File: src/rtl/uart_tx_param.sv
// uart_tx_param: FIFO-buffered UART transmitter with configurable data bits, oversampling and stop bits.
// Define UART_TX_PARITY_EN to insert one parity bit between the data and stop bits.
module uart_tx_param #(
  parameter int DATA_BITS  = 8,
  parameter int OVERSAMPLE = 16,
  parameter int STOP_BITS  = 1,
  parameter int FIFO_DEPTH = 4
) (
  input  logic                 clk,
  input  logic                 reset,
  input  logic                 s_tick,
  input  logic                 wr_en,
  input  logic [DATA_BITS-1:0] wr_data,
  input  logic                 parity_odd,
  output logic                 full,
  output logic                 empty,
  output logic                 overflow,
  output logic                 busy,
  output logic                 tx_done_tick,
  output logic                 tx
);

  localparam int AW = $clog2(FIFO_DEPTH);
  localparam int TW = $clog2(STOP_BITS * OVERSAMPLE);
  localparam int BW = $clog2(DATA_BITS);

  localparam logic [TW-1:0] BIT_LAST  = TW'(OVERSAMPLE - 1);
  localparam logic [TW-1:0] STOP_LAST = TW'(STOP_BITS * OVERSAMPLE - 1);
  localparam logic [BW-1:0] DATA_LAST = BW'(DATA_BITS - 1);
  localparam logic [AW:0]   DEPTH_CNT = (AW + 1)'(FIFO_DEPTH);

  typedef enum logic [2:0] {
    IDLE,
    START,
    DATA,
`ifdef UART_TX_PARITY_EN
    PARITY,
`endif
    STOP
  } state_t;

  // ---------------------------------------------------------------- FIFO
  logic [DATA_BITS-1:0] mem [FIFO_DEPTH];
  logic [AW-1:0]        wr_ptr, rd_ptr;
  logic [AW:0]          count, count_n;
  logic                 push, pop;

  // A full FIFO rejects the write even when a pop frees a slot this cycle.
  assign push = wr_en && !full;

  always_comb begin
    count_n = count;
    case ({push, pop})
      2'b10:   count_n = count + 1'b1;
      2'b01:   count_n = count - 1'b1;
      default: count_n = count;
    endcase
  end

  // NOTE: the storage array has no reset; clearing the pointers and count is
  // enough to discard its contents, and leaving it reset-free keeps it RAM-mappable.
  always_ff @(posedge clk) begin
    if (push) mem[wr_ptr] <= wr_data;
  end

  always_ff @(posedge clk or posedge reset) begin
    if (reset) begin
      wr_ptr   <= '0;
      rd_ptr   <= '0;
      count    <= '0;
      full     <= 1'b0;
      empty    <= 1'b1;
      overflow <= 1'b0;
    end else begin
      if (push) wr_ptr <= wr_ptr + 1'b1;
      if (pop)  rd_ptr <= rd_ptr + 1'b1;
      count    <= count_n;
      full     <= (count_n == DEPTH_CNT);
      empty    <= (count_n == '0);
      overflow <= wr_en && full;
    end
  end

  // ----------------------------------------------------------- serializer
  state_t               state, state_n;
  logic [TW-1:0]        tick, tick_n;
  logic [BW-1:0]        bit_cnt, bit_n;
  logic [DATA_BITS-1:0] shreg, shreg_n;
  logic                 tx_n;
`ifdef UART_TX_PARITY_EN
  logic                 par, par_n;
`else
  logic                 unused_parity_odd;
  assign unused_parity_odd = parity_odd;
`endif

  assign busy = (state != IDLE);

  // NOTE: every signal driven here gets its default first, so no path through
  // the case statement can leave a value unassigned and infer a latch.
  always_comb begin
    state_n      = state;
    tick_n       = tick;
    bit_n        = bit_cnt;
    shreg_n      = shreg;
    tx_n         = tx;
    pop          = 1'b0;
    tx_done_tick = 1'b0;
`ifdef UART_TX_PARITY_EN
    par_n        = par;
`endif
    case (state)
      IDLE: begin
        if (!empty) begin
          pop     = 1'b1;
          shreg_n = mem[rd_ptr];
`ifdef UART_TX_PARITY_EN
          par_n   = (^mem[rd_ptr]) ^ parity_odd;
`endif
          tick_n  = '0;
          bit_n   = '0;
          tx_n    = 1'b0;
          state_n = START;
        end
      end
      START: begin
        if (s_tick) begin
          if (tick == BIT_LAST) begin
            tick_n  = '0;
            tx_n    = shreg[0];
            state_n = DATA;
          end else begin
            tick_n = tick + 1'b1;
          end
        end
      end
      DATA: begin
        if (s_tick) begin
          if (tick == BIT_LAST) begin
            tick_n  = '0;
            shreg_n = shreg >> 1;
            if (bit_cnt == DATA_LAST) begin
`ifdef UART_TX_PARITY_EN
              tx_n    = par;
              state_n = PARITY;
`else
              tx_n    = 1'b1;
              state_n = STOP;
`endif
            end else begin
              bit_n = bit_cnt + 1'b1;
              tx_n  = shreg[1];
            end
          end else begin
            tick_n = tick + 1'b1;
          end
        end
      end
`ifdef UART_TX_PARITY_EN
      PARITY: begin
        if (s_tick) begin
          if (tick == BIT_LAST) begin
            tick_n  = '0;
            tx_n    = 1'b1;
            state_n = STOP;
          end else begin
            tick_n = tick + 1'b1;
          end
        end
      end
`endif
      STOP: begin
        if (s_tick) begin
          if (tick == STOP_LAST) begin
            tick_n       = '0;
            tx_done_tick = 1'b1;
            state_n      = IDLE;
          end else begin
            tick_n = tick + 1'b1;
          end
        end
      end
      default: state_n = IDLE;
    endcase
  end

  // NOTE: sequential state uses non-blocking assignments so every flop samples
  // the pre-edge values no matter how the simulator orders the processes.
  always_ff @(posedge clk or posedge reset) begin
    if (reset) begin
      state   <= IDLE;
      tick    <= '0;
      bit_cnt <= '0;
      shreg   <= '0;
      tx      <= 1'b1;
`ifdef UART_TX_PARITY_EN
      par     <= 1'b0;
`endif
    end else begin
      state   <= state_n;
      tick    <= tick_n;
      bit_cnt <= bit_n;
      shreg   <= shreg_n;
      tx      <= tx_n;
`ifdef UART_TX_PARITY_EN
      par     <= par_n;
`endif
    end
  end

endmodule
File: config.mk
export PLATFORM = asap7
export DESIGN_NAME = uart_tx_param
export DESIGN_NICKNAME = d
export VERILOG_FILES = /design/src/rtl/uart_tx_param.sv
export SDC_FILE = /design/constraint.sdc
export NUM_CORES = 1
export LEC_CHECK = 0
export ABC_AREA = 1
export ABC_CLOCK_PERIOD_IN_PS = 200
export BUFFER_PORTS_ARGS = -buffer_cell BUFx4_ASAP7_75t_R
export CAP_MARGIN = 0
export CORE_MARGIN = 1
export CORE_UTILIZATION = 25
export CORNER = BC
export DETAILED_ROUTE_END_ITERATION = 10
export GPL_TIMING_DRIVEN = 0
export HOLD_SLACK_MARGIN = 5.0
export PLACE_DENSITY = 0.48
export SETUP_SLACK_MARGIN = 50.0
export SYNTH_ARGS = -nofsm -noshare
export SYNTH_HDL_FRONTEND = slang
export SYNTH_SLANG_ARGS = --single-unit
export TNS_END_PERCENT = 20
File: constraint.sdc
# times in ps, capacitances in fF
create_clock -name clk -period 200 [get_ports clk]
set_input_delay 10 -clock clk [delete_from_list [all_inputs] [get_ports clk]]
set_output_delay 10 -clock clk [all_outputs]
set_load 0.5 [all_outputs]
==> results of run 1 <==
[worst min-delay path by stage]
stage | from | end | slack [ps] | depth (start not counted)
after global placement | wr_en | overflow$_DFF_PP0_ | 31 | 2
final | wr_data[6] | mem[1][6]$_DFFE_PP_ | 8 | 4
after detailed placement | wr_en | overflow$_DFF_PP0_ | 31 | 2
after floorplan | wr_en | overflow$_DFF_PP0_ | 11 | 1
after global routing | wr_data[6] | mem[3][6]$_DFFE_PP_ | 6 | 4
after CTS | wr_data[6] | mem[3][6]$_DFFE_PP_ | 7 | 4
[registers in the layout, indices dropped and copies added, names as in the netlist]
register,flops
overflow,1
state,2
shreg,8
mem,32
full,1
wr_ptr,2
tx,1
bit_cnt,3
count,3
rd_ptr,2
tick,4
empty,1
[metal layers]
layer  GRT usage (%)  up-vias  share of wire [%]
M2              11.2     1662                 49
M4              1.64       13                4.2
M3              8.02       75                 45
M7                 0        -                  0
M6                 0        0                  0
M5              1.19        0                1.5
M1                 -     1233                  -
[layout make-up]
type                    instances  area share (%)
multi-input cells             221            40.4
flip-flops and latches         60            34.5
repair buffers                 53            8.34
well taps                     100            5.04
plain buffers                  17            3.28
inverters                      37            3.02
clock buffers                  11            2.75
tie cells                      28            2.12
clock inverters                 4           0.605
[power by group through the flow]
stage / Sequential, mW / Clock [mW] / Combinational, mW
floorplan: 0.935 / 0 / 0.942
global placement: 0.950 / 0 / 1.04
detailed placement: 0.950 / 0 / 1.05
CTS: 0.933 / 0.412 / 1.09
global route: 0.943 / 0.426 / 1.16
finish: 0.931 / 0.406 / 1.09
[per-stage QoR]
step	instance area, sq um	worst slack [ps]
after floorplan	47.9	37.2
after global placement	52.6	24.8
after detailed placement	52.6	24.7
after CTS	57.3	9.44
after global routing	57.9	7.03
final	57.9	14.7
[synthesized netlist by cell type (all sizes together), types with 4 or more instances]
| master | number |
|---|---|
| NOR2 | 51 |
| AO21 | 39 |
| INV | 37 |
| DFFHQN | 32 |
| NAND2 | 32 |
| DFFASRHQN | 28 |
| AOI21 | 23 |
| OAI21 | 23 |
| BUF | 17 |
| OA21 | 17 |
| AND2 | 9 |
| XOR2 | 7 |
| NAND3 | 6 |
| AND3 | 4 |
[kinds of logic (layout without fill, tap and decap cells)]
family	count (synthesis)	count (layout)	share of synthesized area, %
AO/OA/AOI/OAI	107	107	24.2
XOR/XNOR	7	7	2.42
buffers and inverters	54	122	7.43
flip-flops	60	60	43.1
other	1	28	0.0945
AND/OR/NAND/NOR	107	107	22.8
[placed cells by master (no fill, tap or decap), drive strengths merged, types with 6 or more instances in the layout]
cell,Yosys,layout
XOR2,7,7
DFFHQN,32,32
AO21,39,39
TIEHI,1,28
NAND3,6,6
AOI21,23,23
DFFASRHQN,28,28
NAND2,32,32
NOR2,51,51
AND2,9,9
OAI21,23,23
OA21,17,17
BUF,17,81
INV,37,41
[timing repair]
action	in CTS	in global routing
setup buffers	11	3
endpoints found under the setup margin	56	59
resized for setup	3	5
endpoints found under the hold margin	38	0
hold buffers	21	0
gates cloned	1	0
pin swaps	7	5
[worst max-delay path, cell delays in order, from the launching register on]
cell and delay (ps):
DFFASRHQNx1 46, NOR2x1 15, NAND2x1 13, NOR2x1 13, NAND2x1 14, NOR2x1 13
BUFx4f 15
==> results by group, run 1 <==
Status
  • Result of the run: completed

STA
  • RSZ-0062 raised after global routing: true
  • Final hold vios: 0
  • Final period utilization: 92.6%
  • Fmax: 5400 MHz
  • Fin Hold WS: 8.04 ps
  • Clock skew: 3.07 ps
  • Setup_tns: 0 ps
  • Slew @ Worst Pin: 193 ps
  • Tmin final: 185 ps
  • Worst rel slew slack: 39.8%
  • Fin. max-slew vios: 0
  • Final setup vio count: 0

Pwr
  • Peak VDD IR: 7.14 mV
  • Switching share of power: 37.8%
  • Pwr dens: 42000 nW/um^2
  • Psw: 918 uW
  • Total Power: 2.43 mW
  • Logic pwr share: 45.0%
  • Leak Pwr: 33.9 nW
  • Clock group share of total power: 16.7%
  • Sequential share of power: 38.3%
  • Cell-internal power: 1.51 mW

Route
  • Via count: 2983
  • # DRC: 0
  • M4 WL: 35 microns
  • Routed WL: 840 microns
  • Initial DRT Pass Iterations: 2
  • Antenna Violating Nets Remaining: 0
  • WL/cell: 1.58 microns
  • DRT M2 WL: 411 microns
  • M3 WL: 380 microns
  • 1st-iter DRT viols: 34
  • Via-to-Cell Ratio: 5.62

Clocking
  • Worst-path clk slew: 18 ps
  • H-tree level count: 3
  • Clock latency on the worst-skew pair: 47 ps
  • CTS Sinks: 60
  • Inserted Clock Buffers: 9
  • Root Driver: BUFx4
  • Clock tree buffer depth: 2
  • CTS tree: built

Finish
  • Final core occ: 31.6%
  • Synth-to-layout area growth: 25.0%
  • Diode count: 0
  • Non-Filler Instances: 531
  • Register area: 19.9 sq um
  • Nets: 440
  • Area of the multi-input gates: 23.4 sq um
  • Number of fill cells: 867
  • Share of post-route cells with drive strength above 1: 31.6%

Worst setup path
  • Critical R2R Capture: full$_DFF_PP0_
  • CP arrival: 175 ps
  • Crit path required time: 190 ps
  • Startpoint Class: register
  • R2R depth: 7
  • Worst-path fanout max: 2
  • Endpoint class of the critical path: output port
  • CP Launch Point: tick[0]$_DFFE_PP0P_
  • Flop-to-flop setup slack: 20 ps
  • Setup crit end: tx_done_tick
  • CP Class: reg -> out
  • Worst r2r src: state[1]$_DFFE_PP0P_

Die
  • Core area: 183 sq um
  • I/O pins: 19
  • Die W: 15.6 microns
  • Starting density of the core: 25.3%
  • Std-Cell Rows: 50
  • Die area: 244 sq um
  • Height of the die: 15.6 microns

Synth
  • Cell count after synthesis: 336
  • Largest area contributor in the netlist: DFFASRHQNx1
  • YS warnings: 1
  • Mean Syn Cell Area: 0.138 sq um
  • Top cells by area, synth: DFFASRHQNx1 (23%), DFFHQNx1 (20%), NOR2x1 (8.9%)
  • Post-synthesis register bit count: 60
  • Top_reg_cell synth: DFFHQNx1
  • FFs w/ async S/R, synth: 46.7%
  • Post-synthesis sequential area ratio: 43.1%
  • Top cell type's share of synthesized area: 22.9%
  • Synth cell types: 30
  • Post-Syn Area: 46.3 sq um

Global route
  • Largest net degree at the start of global routing: 29
  • GRT overflow: 0
  • All-Layer GR Usage: 4.49%
  • Vias in the first global route: 2852
  • First-pass GRT wire length: 1400 microns

Placed design
  • DP Wirelength: 596 microns
  • Cells after DPL: 480
  • PortBufs: 17
  • RePlAce Congestion: 0.509

Flow run
  • Max-cap viol count: 0

Min path
  • Worst hold-check path type: in -> reg
Note: power is estimated with default switching activity, not from simulation.
==> run 2, diff against run 1 <==
--- a/config.mk
+++ b/config.mk
@@ -13,7 +13,6 @@
 export CORE_UTILIZATION = 25
 export CORNER = BC
 export DETAILED_ROUTE_END_ITERATION = 10
-export GPL_TIMING_DRIVEN = 0
 export HOLD_SLACK_MARGIN = 5.0
 export PLACE_DENSITY = 0.48
 export SETUP_SLACK_MARGIN = 50.0
==> run 2 against run 1 <==
Net effect: critical path depth unchanged; sequential share of layout area increased by 0.41 points; final cell count decreased by 0.38%; maximum frequency decreased by 0.76%; first-iteration DRC count increased by 21%; global-route usage decreased by 0.29 points; critical path type unchanged; largest cell class unchanged.
==> results by group, run 2 (synthesized netlist as in run 1, its figures left out) <==
Pwr
  • Logic pwr share: 43.5% (was 45.0%)
  • Cell-internal power: 1.50 mW (was 1.51 mW)
  • Leak Pwr: 33.0 nW (was 33.9 nW)
  • Pwr dens: 41800 nW/um^2 (was 42000 nW/um^2)
  • Switching share of power: 37.4% (was 37.8%)
  • Peak VDD IR: 6.70 mV (was 7.14 mV)
  • Psw: 893 uW (was 918 uW)
  • Clock group share of total power: 16.8% (was 16.7%)
  • Sequential share of power: 39.7% (was 38.3%)

STA
  • Tmin final: 187 ps (was 185 ps)
  • RSZ-0062 raised after global routing: true (unchanged)
  • Fmax: 5360 MHz (was 5400 MHz)
  • Clock skew: 2.75 ps (was 3.07 ps)
  • Fin Hold WS: 8.05 ps (was 8.04 ps)
  • Final setup vio count: 0 (unchanged)
  • Setup_tns: 0 ps (unchanged)
  • Final hold vios: 0 (unchanged)
  • Final Worst Setup Slack: 13.3 ps (was 14.7 ps)
  • Final period utilization: 93.3% (was 92.6%)
  • Slew @ Worst Pin: 77.7 ps (was 193 ps)
  • Fin. max-slew vios: 0 (unchanged)
  • Worst rel slew slack: 75.7% (was 39.8%)

Global route
  • Largest net degree at the start of global routing: 24 (was 29)
  • GRT overflow: 0 (unchanged)
  • All-Layer GR Usage: 4.20% (was 4.49%)
  • Vias in the first global route: 2760 (was 2852)
  • First-pass GRT wire length: 1310 microns (was 1400 microns)

Worst setup path
  • CP max stage delay: 45 ps (was 46 ps)
  • Slowest stage cell, crit path: DFFASRHQNx1 (unchanged)
  • Endpoint class of the critical path: output port (unchanged)
  • CP Class: reg -> out (unchanged)
  • Flop-to-flop setup slack: 19 ps (was 20 ps)
  • Crit path required time: 190 ps (about the same)
  • Worst r2r src: tick[1]$_DFFE_PP0P_ (was state[1]$_DFFE_PP0P_)
  • Crit-path cells: NOR2x1 -> NAND2x1 -> NOR2x1 -> NAND2x1 -> NOR2x1 -> BUFx4f (unchanged)
  • CP Launch Point: tick[0]$_DFFE_PP0P_ (unchanged)
  • Startpoint Class: register (unchanged)
  • CP arrival: 177 ps (was 175 ps)
  • Bufs and invs on worst path: 1 (unchanged)
  • Most frequent CP cell: NOR2x1 (unchanged)
  • Worst-path fanout max: 3 (was 2)
  • CP top delay family: simple AND/OR/NAND/NOR gates (unchanged)

Finish
  • Synth-to-layout area growth: 23.5% (was 25.0%)
  • Number of fill cells: 864 (was 867)
  • Regs by FF count: mem: 32 flops, shreg: 8 flops, tick: 4 flops (unchanged)
  • Most frequent cells in the layout: NOR2x1 (46), AO21x1 (38), INVx1 (33), DFFHQNx1 (32) (was NOR2x1 (45), AO21x1 (39), INVx1 (33), DFFHQNx1 (32), NAND2x1 (29))
  • Leading cell type in the layout, fill and taps excluded: NOR2x1 (unchanged)
  • Non-Filler Instances: 529 (was 531)
  • Largest Register: mem (unchanged)
  • Register area: 19.9 sq um (unchanged)
  • Max reg flops: 32 (unchanged)
  • Nets: 437 (was 440)
  • Final instance area: 57.2 sq um (was 57.9 sq um)
  • Area of the multi-input gates: 23.4 sq um (about the same)
  • Diode count: 0 (unchanged)
  • Share of post-route cells with drive strength above 1: 31.5% (was 31.6%)

Placed design
  • DP Wirelength: 556 microns (was 596 microns)
  • Cells after DPL: 476 (was 480)
  • Pre-CTS setup slack: 19.4 ps (was 24.7 ps)
  • PortBufs: 17 (unchanged)
  • DP Area: 51.9 sq um (was 52.6 sq um)
  • RePlAce Congestion: 0.517 (was 0.509)

Die
  • Height of the die: 15.6 microns (unchanged)
  • Die area: 244 sq um (unchanged)
  • I/O pins: 19 (unchanged)
  • Die W: 15.6 microns (unchanged)
  • Core area: 183 sq um (unchanged)
  • Starting density of the core: 25.3% (unchanged)
  • Std-Cell Rows: 50 (unchanged)

Route
  • Initial DRT Pass Iterations: 2 (unchanged)
  • Max Used Layer: M5 (unchanged)
  • M4 WL: 50 microns (was 35 microns)
  • M3 WL: 353 microns (was 380 microns)
  • Via count: 2884 (was 2983)
  • Routed WL: 790 microns (was 840 microns)
  • Antenna Violating Nets Remaining: 0 (unchanged)
  • # DRC: 0 (unchanged)
  • 1st-iter DRT viols: 41 (was 34)
  • WL/cell: 1.49 microns (was 1.58 microns)
  • Via-to-Cell Ratio: 5.45 (was 5.62)
  • DRT M2 WL: 376 microns (was 411 microns)

Clocking
  • H-tree level count: 3 (unchanged)
  • Inserted Clock Buffers: 9 (unchanged)
  • CTS tree: built (unchanged)
  • CTS Sinks: 60 (unchanged)
  • Worst-path clk slew: 16 ps (was 18 ps)
  • Root Driver: BUFx4 (unchanged)
  • Clock tree buffer depth: 2 (unchanged)
  • Clock latency on the worst-skew pair: 46 ps (was 47 ps)

Min path
  • Worst hold-check path type: in -> async (was in -> reg)

Status
  • Result of the run: completed (unchanged)

Flow run
  • Max-cap viol count: 0 (unchanged)
==> run 2: cell count changes in the layout (fill, tap and decap cells not counted), moves of 2 or more <==
cell    delta
BUFx2      +3
BUFx3      +4
BUFx6f     -7
INVx5      -2
==> run 2: power by group through the flow <==
stage,combinational (mW),sequential (mW),clock (mW)
after global routing,1.10,0.964,0.421
final,1.04,0.949,0.401
after CTS,1.04,0.952,0.408
after global placement,0.979,0.973,0
after detailed placement,0.982,0.973,0
after floorplan,0.942,0.935,0
==> run 2: routing by layer <==
| metal | vias up | global-route usage, % |
|---|---|---|
| M7 | - | 0 |
| M6 | 0 | 0 |
| M5 | 0 | 1.04 |
| M4 | 7 | 1.72 |
| M3 | 73 | 7.56 |
| M2 | 1575 | 10.3 |
| M1 | 1229 | - |
==> run 2: area by class of cell <==
cell class / count / share of cell area [%]
flip-flops and latches: 60 / 34.9
inverters: 37 / 3.06
clock buffers: 13 / 3.03
tie cells: 28 / 2.14
well taps: 100 / 5.10
multi-input cells: 221 / 40.9
clock inverters: 3 / 0.382
repair buffers: 67 / 10.5
==> run 2: metrics by stage <==
stage / util (%) / power [mW]
4_1_cts: 31.2 / 2.40
2_1_floorplan: - / 1.88
3_3_place_gp: 28.4 / 1.95
6_report: 31.3 / 2.39
5_1_grt: 31.3 / 2.48
3_5_place_dp: 28.4 / 1.96
==> run 2: worst min-delay path, stage by stage <==
cell and delay, ps:
BUFx2 10, BUFx4 17, BUFx2 13, INVx1 30
==> run 2: final timing paths <==
path | endpoint | depth (start not counted)
setup / recovery | tx_done_tick | 6
hold / removal | count[2]$_DFF_PP0_ | 4
setup reg to reg | bit_cnt[1]$_DFFE_PP0P_ | 9
hold reg to reg | shreg[6]$_DFFE_PP0P_ | 1
max in group asynchronous | shreg[1]$_DFFE_PP0P_ | 5
min in group clk | mem[1][0]$_DFFE_PP_ | 4
==> run 2: repair_timing <==
action | 4_1_cts | 5_1_grt
hold buffers | 23 | 0
endpoints found under the setup margin | 52 | 60
cloned | 1 | 0
gates resized for setup | 9 | 2
setup buffers | 12 | 1
pin swaps | 10 | 8
hold endpoints to repair | 47 | 0
==> run 3, diff against run 2 <==
==> constraint.sdc (replaced) <==
# times in ps, capacitances in fF
create_clock -name clk -period 200 [get_ports clk]
set_input_delay 30 -clock clk [delete_from_list [all_inputs] [get_ports clk]]
set_output_delay 30 -clock clk [all_outputs]
set_load 0.5 [all_outputs]
==> run 3 against run 2 <==
Net effect: the flow now finishes with violations (setup timing); first-iteration DRC count is 39% higher; hold slack better by 5.8 ps; non-clock buffer count is 10 lower; via count is 0.80% higher; global-route usage is 0.12 points higher; critical endpoint unchanged.
==> results by group, run 3 (synthesized netlist as in run 1, its figures left out) <==
Status
  • Result of the run: finished with violations (was completed)
  • Violated checks: setup timing

Route
  • Initial DRT Pass Iterations: 2 (unchanged)
  • 1st-iter DRT viols: 57 (was 41)
  • WL/cell: 1.56 microns (was 1.49 microns)
  • M4 WL: 51 microns (was 50 microns)
  • Via count: 2907 (was 2884)
  • Routed WL: 810 microns (was 790 microns)
  • # DRC: 0 (unchanged)
  • Antenna Violating Nets Remaining: 0 (unchanged)
  • M3 WL: 377 microns (was 353 microns)
  • Via-to-Cell Ratio: 5.60 (was 5.45)
  • DRT M2 WL: 371 microns (was 376 microns)

Global route
  • First-pass GRT wire length: 1350 microns (was 1310 microns)
  • All-Layer GR Usage: 4.32% (was 4.20%)
  • Most Crowded Layer GR: M2 (unchanged)
  • M4 Track Usage GR: 1.74% (was 1.72%)
  • M3 GRT Util: 8.11% (was 7.56%)
  • GRT overflow: 0 (unchanged)
  • GR Util M2: 10.3% (about the same)
  • Vias in the first global route: 2808 (was 2760)
  • Largest net degree at the start of global routing: 24 (unchanged)

STA
  • Tmin final: 205 ps (was 187 ps)
  • Final setup vio count: 1 (was 0)
  • Slew @ Worst Pin: 82.3 ps (was 77.7 ps)
  • Setup_tns: -5.09 ps (was 0 ps)
  • Clock skew: 2.73 ps (was 2.75 ps)
  • RSZ-0062 raised after global routing: true (unchanged)
  • Final Worst Setup Slack: -5.09 ps (was 13.3 ps)
  • Final hold vios: 0 (unchanged)
  • Worst rel slew slack: 74.3% (was 75.7%)
  • Fin. max-slew vios: 0 (unchanged)
  • Final period utilization: 103% (was 93.3%)
  • Fmax: 4880 MHz (was 5360 MHz)

Finish
  • Regs by FF count: mem: 32 flops, shreg: 8 flops, tick: 4 flops (unchanged)
  • Register area: 19.9 sq um (unchanged)
  • Max reg flops: 32 (unchanged)
  • Area of the multi-input gates: 25.0 sq um (was 23.4 sq um)
  • Final core occ: 32.7% (was 31.3%)
  • Nets: 427 (was 437)
  • Share of post-route cells with drive strength above 1: 36.3% (was 31.5%)
  • Diode count: 0 (unchanged)
  • Synth-to-layout area growth: 29.4% (was 23.5%)
  • Leading cell type in the layout, fill and taps excluded: AO21x1 (was NOR2x1)
  • Number of fill cells: 864 (unchanged)
  • Most frequent cells in the layout: AO21x1 (39), DFFHQNx1 (32), INVx1 (31) (was NOR2x1 (46), AO21x1 (38), INVx1 (33), DFFHQNx1 (32))
  • Largest Register: mem (unchanged)

Pwr
  • Leak Pwr: 37.0 nW (was 33.0 nW)
  • Pwr dens: 44800 nW/um^2 (was 41800 nW/um^2)
  • Total Power: 2.68 mW (was 2.39 mW)
  • Logic pwr share: 41.7% (was 43.5%)
  • Cell-internal power: 1.71 mW (was 1.50 mW)
  • Clock group share of total power: 21.7% (was 16.8%)
  • Peak VDD IR: 8.14 mV (was 6.70 mV)
  • Switching share of power: 36.1% (was 37.4%)
  • Sequential share of power: 36.5% (was 39.7%)
  • Psw: 969 uW (was 893 uW)

Clocking
  • H-tree level count: 3 (unchanged)
  • Clock tree buffer depth: 2 (unchanged)
  • Worst-path clk slew: 17 ps (was 16 ps)
  • Clock latency on the worst-skew pair: 46 ps (about the same)
  • CTS Sinks: 60 (unchanged)
  • Root Driver: BUFx4 (unchanged)
  • CTS tree: built (unchanged)
  • Inserted Clock Buffers: 9 (unchanged)

Worst setup path
  • Startpoint Class: register (unchanged)
  • CP Class: reg -> out (unchanged)
  • CP arrival: 175 ps (was 177 ps)
  • Crit path required time: 170 ps (was 190 ps)
  • Endpoint class of the critical path: output port (unchanged)
  • Worst-path fanout max: 2 (was 3)

Placed design
  • PortBufs: 17 (unchanged)
  • DP Wirelength: 558 microns (was 556 microns)
  • RePlAce Congestion: 0.519 (was 0.517)

Die
  • Die W: 15.6 microns (unchanged)
  • Std-Cell Rows: 50 (unchanged)
  • Starting density of the core: 25.3% (unchanged)
  • Die area: 244 sq um (unchanged)
  • Core area: 183 sq um (unchanged)
  • I/O pins: 19 (unchanged)
  • Height of the die: 15.6 microns (unchanged)

Min path
  • Worst hold-check path type: in -> reg (was in -> async)

Flow run
  • Max-cap viol count: 0 (unchanged)
-- run 3: power by group through the flow --
stage | registers [mW] | clock network (mW) | logic, mW
after detailed placement | 0.972 | 0 | 0.979
after CTS | 0.959 | 0.592 | 1.08
after global placement | 0.971 | 0 | 0.977
final | 0.980 | 0.583 | 1.12
after global routing | 0.994 | 0.605 | 1.18
after floorplan | 0.935 | 0 | 0.942
-- run 3: routing by layer --
metal	vias up	share of wire [%]
M1	1207	-
M2	1607	46
M3	84	47
M4	9	6.3
M5	0	1.2
M6	0	0
M7	-	0
-- run 3: cell type report --
class / count / area share [%]
Multi-Input combinational cell: 221 / 41.8
Tie cell: 28 / 2.04
Sequential cell: 60 / 33.3
Clock inverter: 1 / 0.122
Tap cell: 100 / 4.87
Timing Repair Buffer: 57 / 10.1
Clock buffer: 15 / 4.84
Inverter: 37 / 2.99
-- run 3: worst paths after layout --
| kind | startpoint | endpoint | slack [ps] | depth (start not counted) |
|---|---|---|---|---|
| worst max-delay path | tick[1]$_DFFE_PP0P_ | tx_done_tick | -5 | 6 |
| worst min-delay path | s_tick | tick[0]$_DFFE_PP0P_ | 14 | 3 |
| worst max register to register | state[1]$_DFFE_PP0P_ | tx$_DFFE_PP1P_ | 13 | 7 |
| worst min register to register | shreg[6]$_DFFE_PP0P_ | shreg[6]$_DFFE_PP0P_ | 38 | 1 |
| max in group asynchronous | reset | rd_ptr[1]$_DFFE_PP0P_ | 128 | 4 |
| min in group asynchronous | reset | overflow$_DFF_PP0_ | 17 | 3 |
-- run 3: what timing repair did --
action                                  4_1_cts  5_1_grt
hold endpoints to repair                     33        2
setup buffers                                17        1
endpoints found under the setup margin       51       62
pin swaps                                    36       39
hold buffers                                  9        1
gates resized for setup                      41       21
gates cloned                                  1        0
-- run 3: stage by stage --
stage / instances / instance area [sq um] / setup WS, ps / hold WS [ps]
2_1_floorplan: 363 / 47.9 / 37.2 / 31.5
3_3_place_gp: 474 / 51.7 / 20.2 / 37.9
3_5_place_dp: 474 / 51.7 / 19.3 / 38.3
4_1_cts: 517 / 58.7 / -10.2 / 5.14
5_1_grt: 519 / 59.9 / -15.0 / 10.6
6_report: 519 / 59.9 / -5.09 / 13.9
-- run 3: critical path: stages, from the launching register on --
cell and delay (ps):
DFFASRHQNx1 47, NOR2x1 14, NAND2x1 13, NOR2x1 12, NAND2x1 13, NOR2x1 12, BUFx4f 15
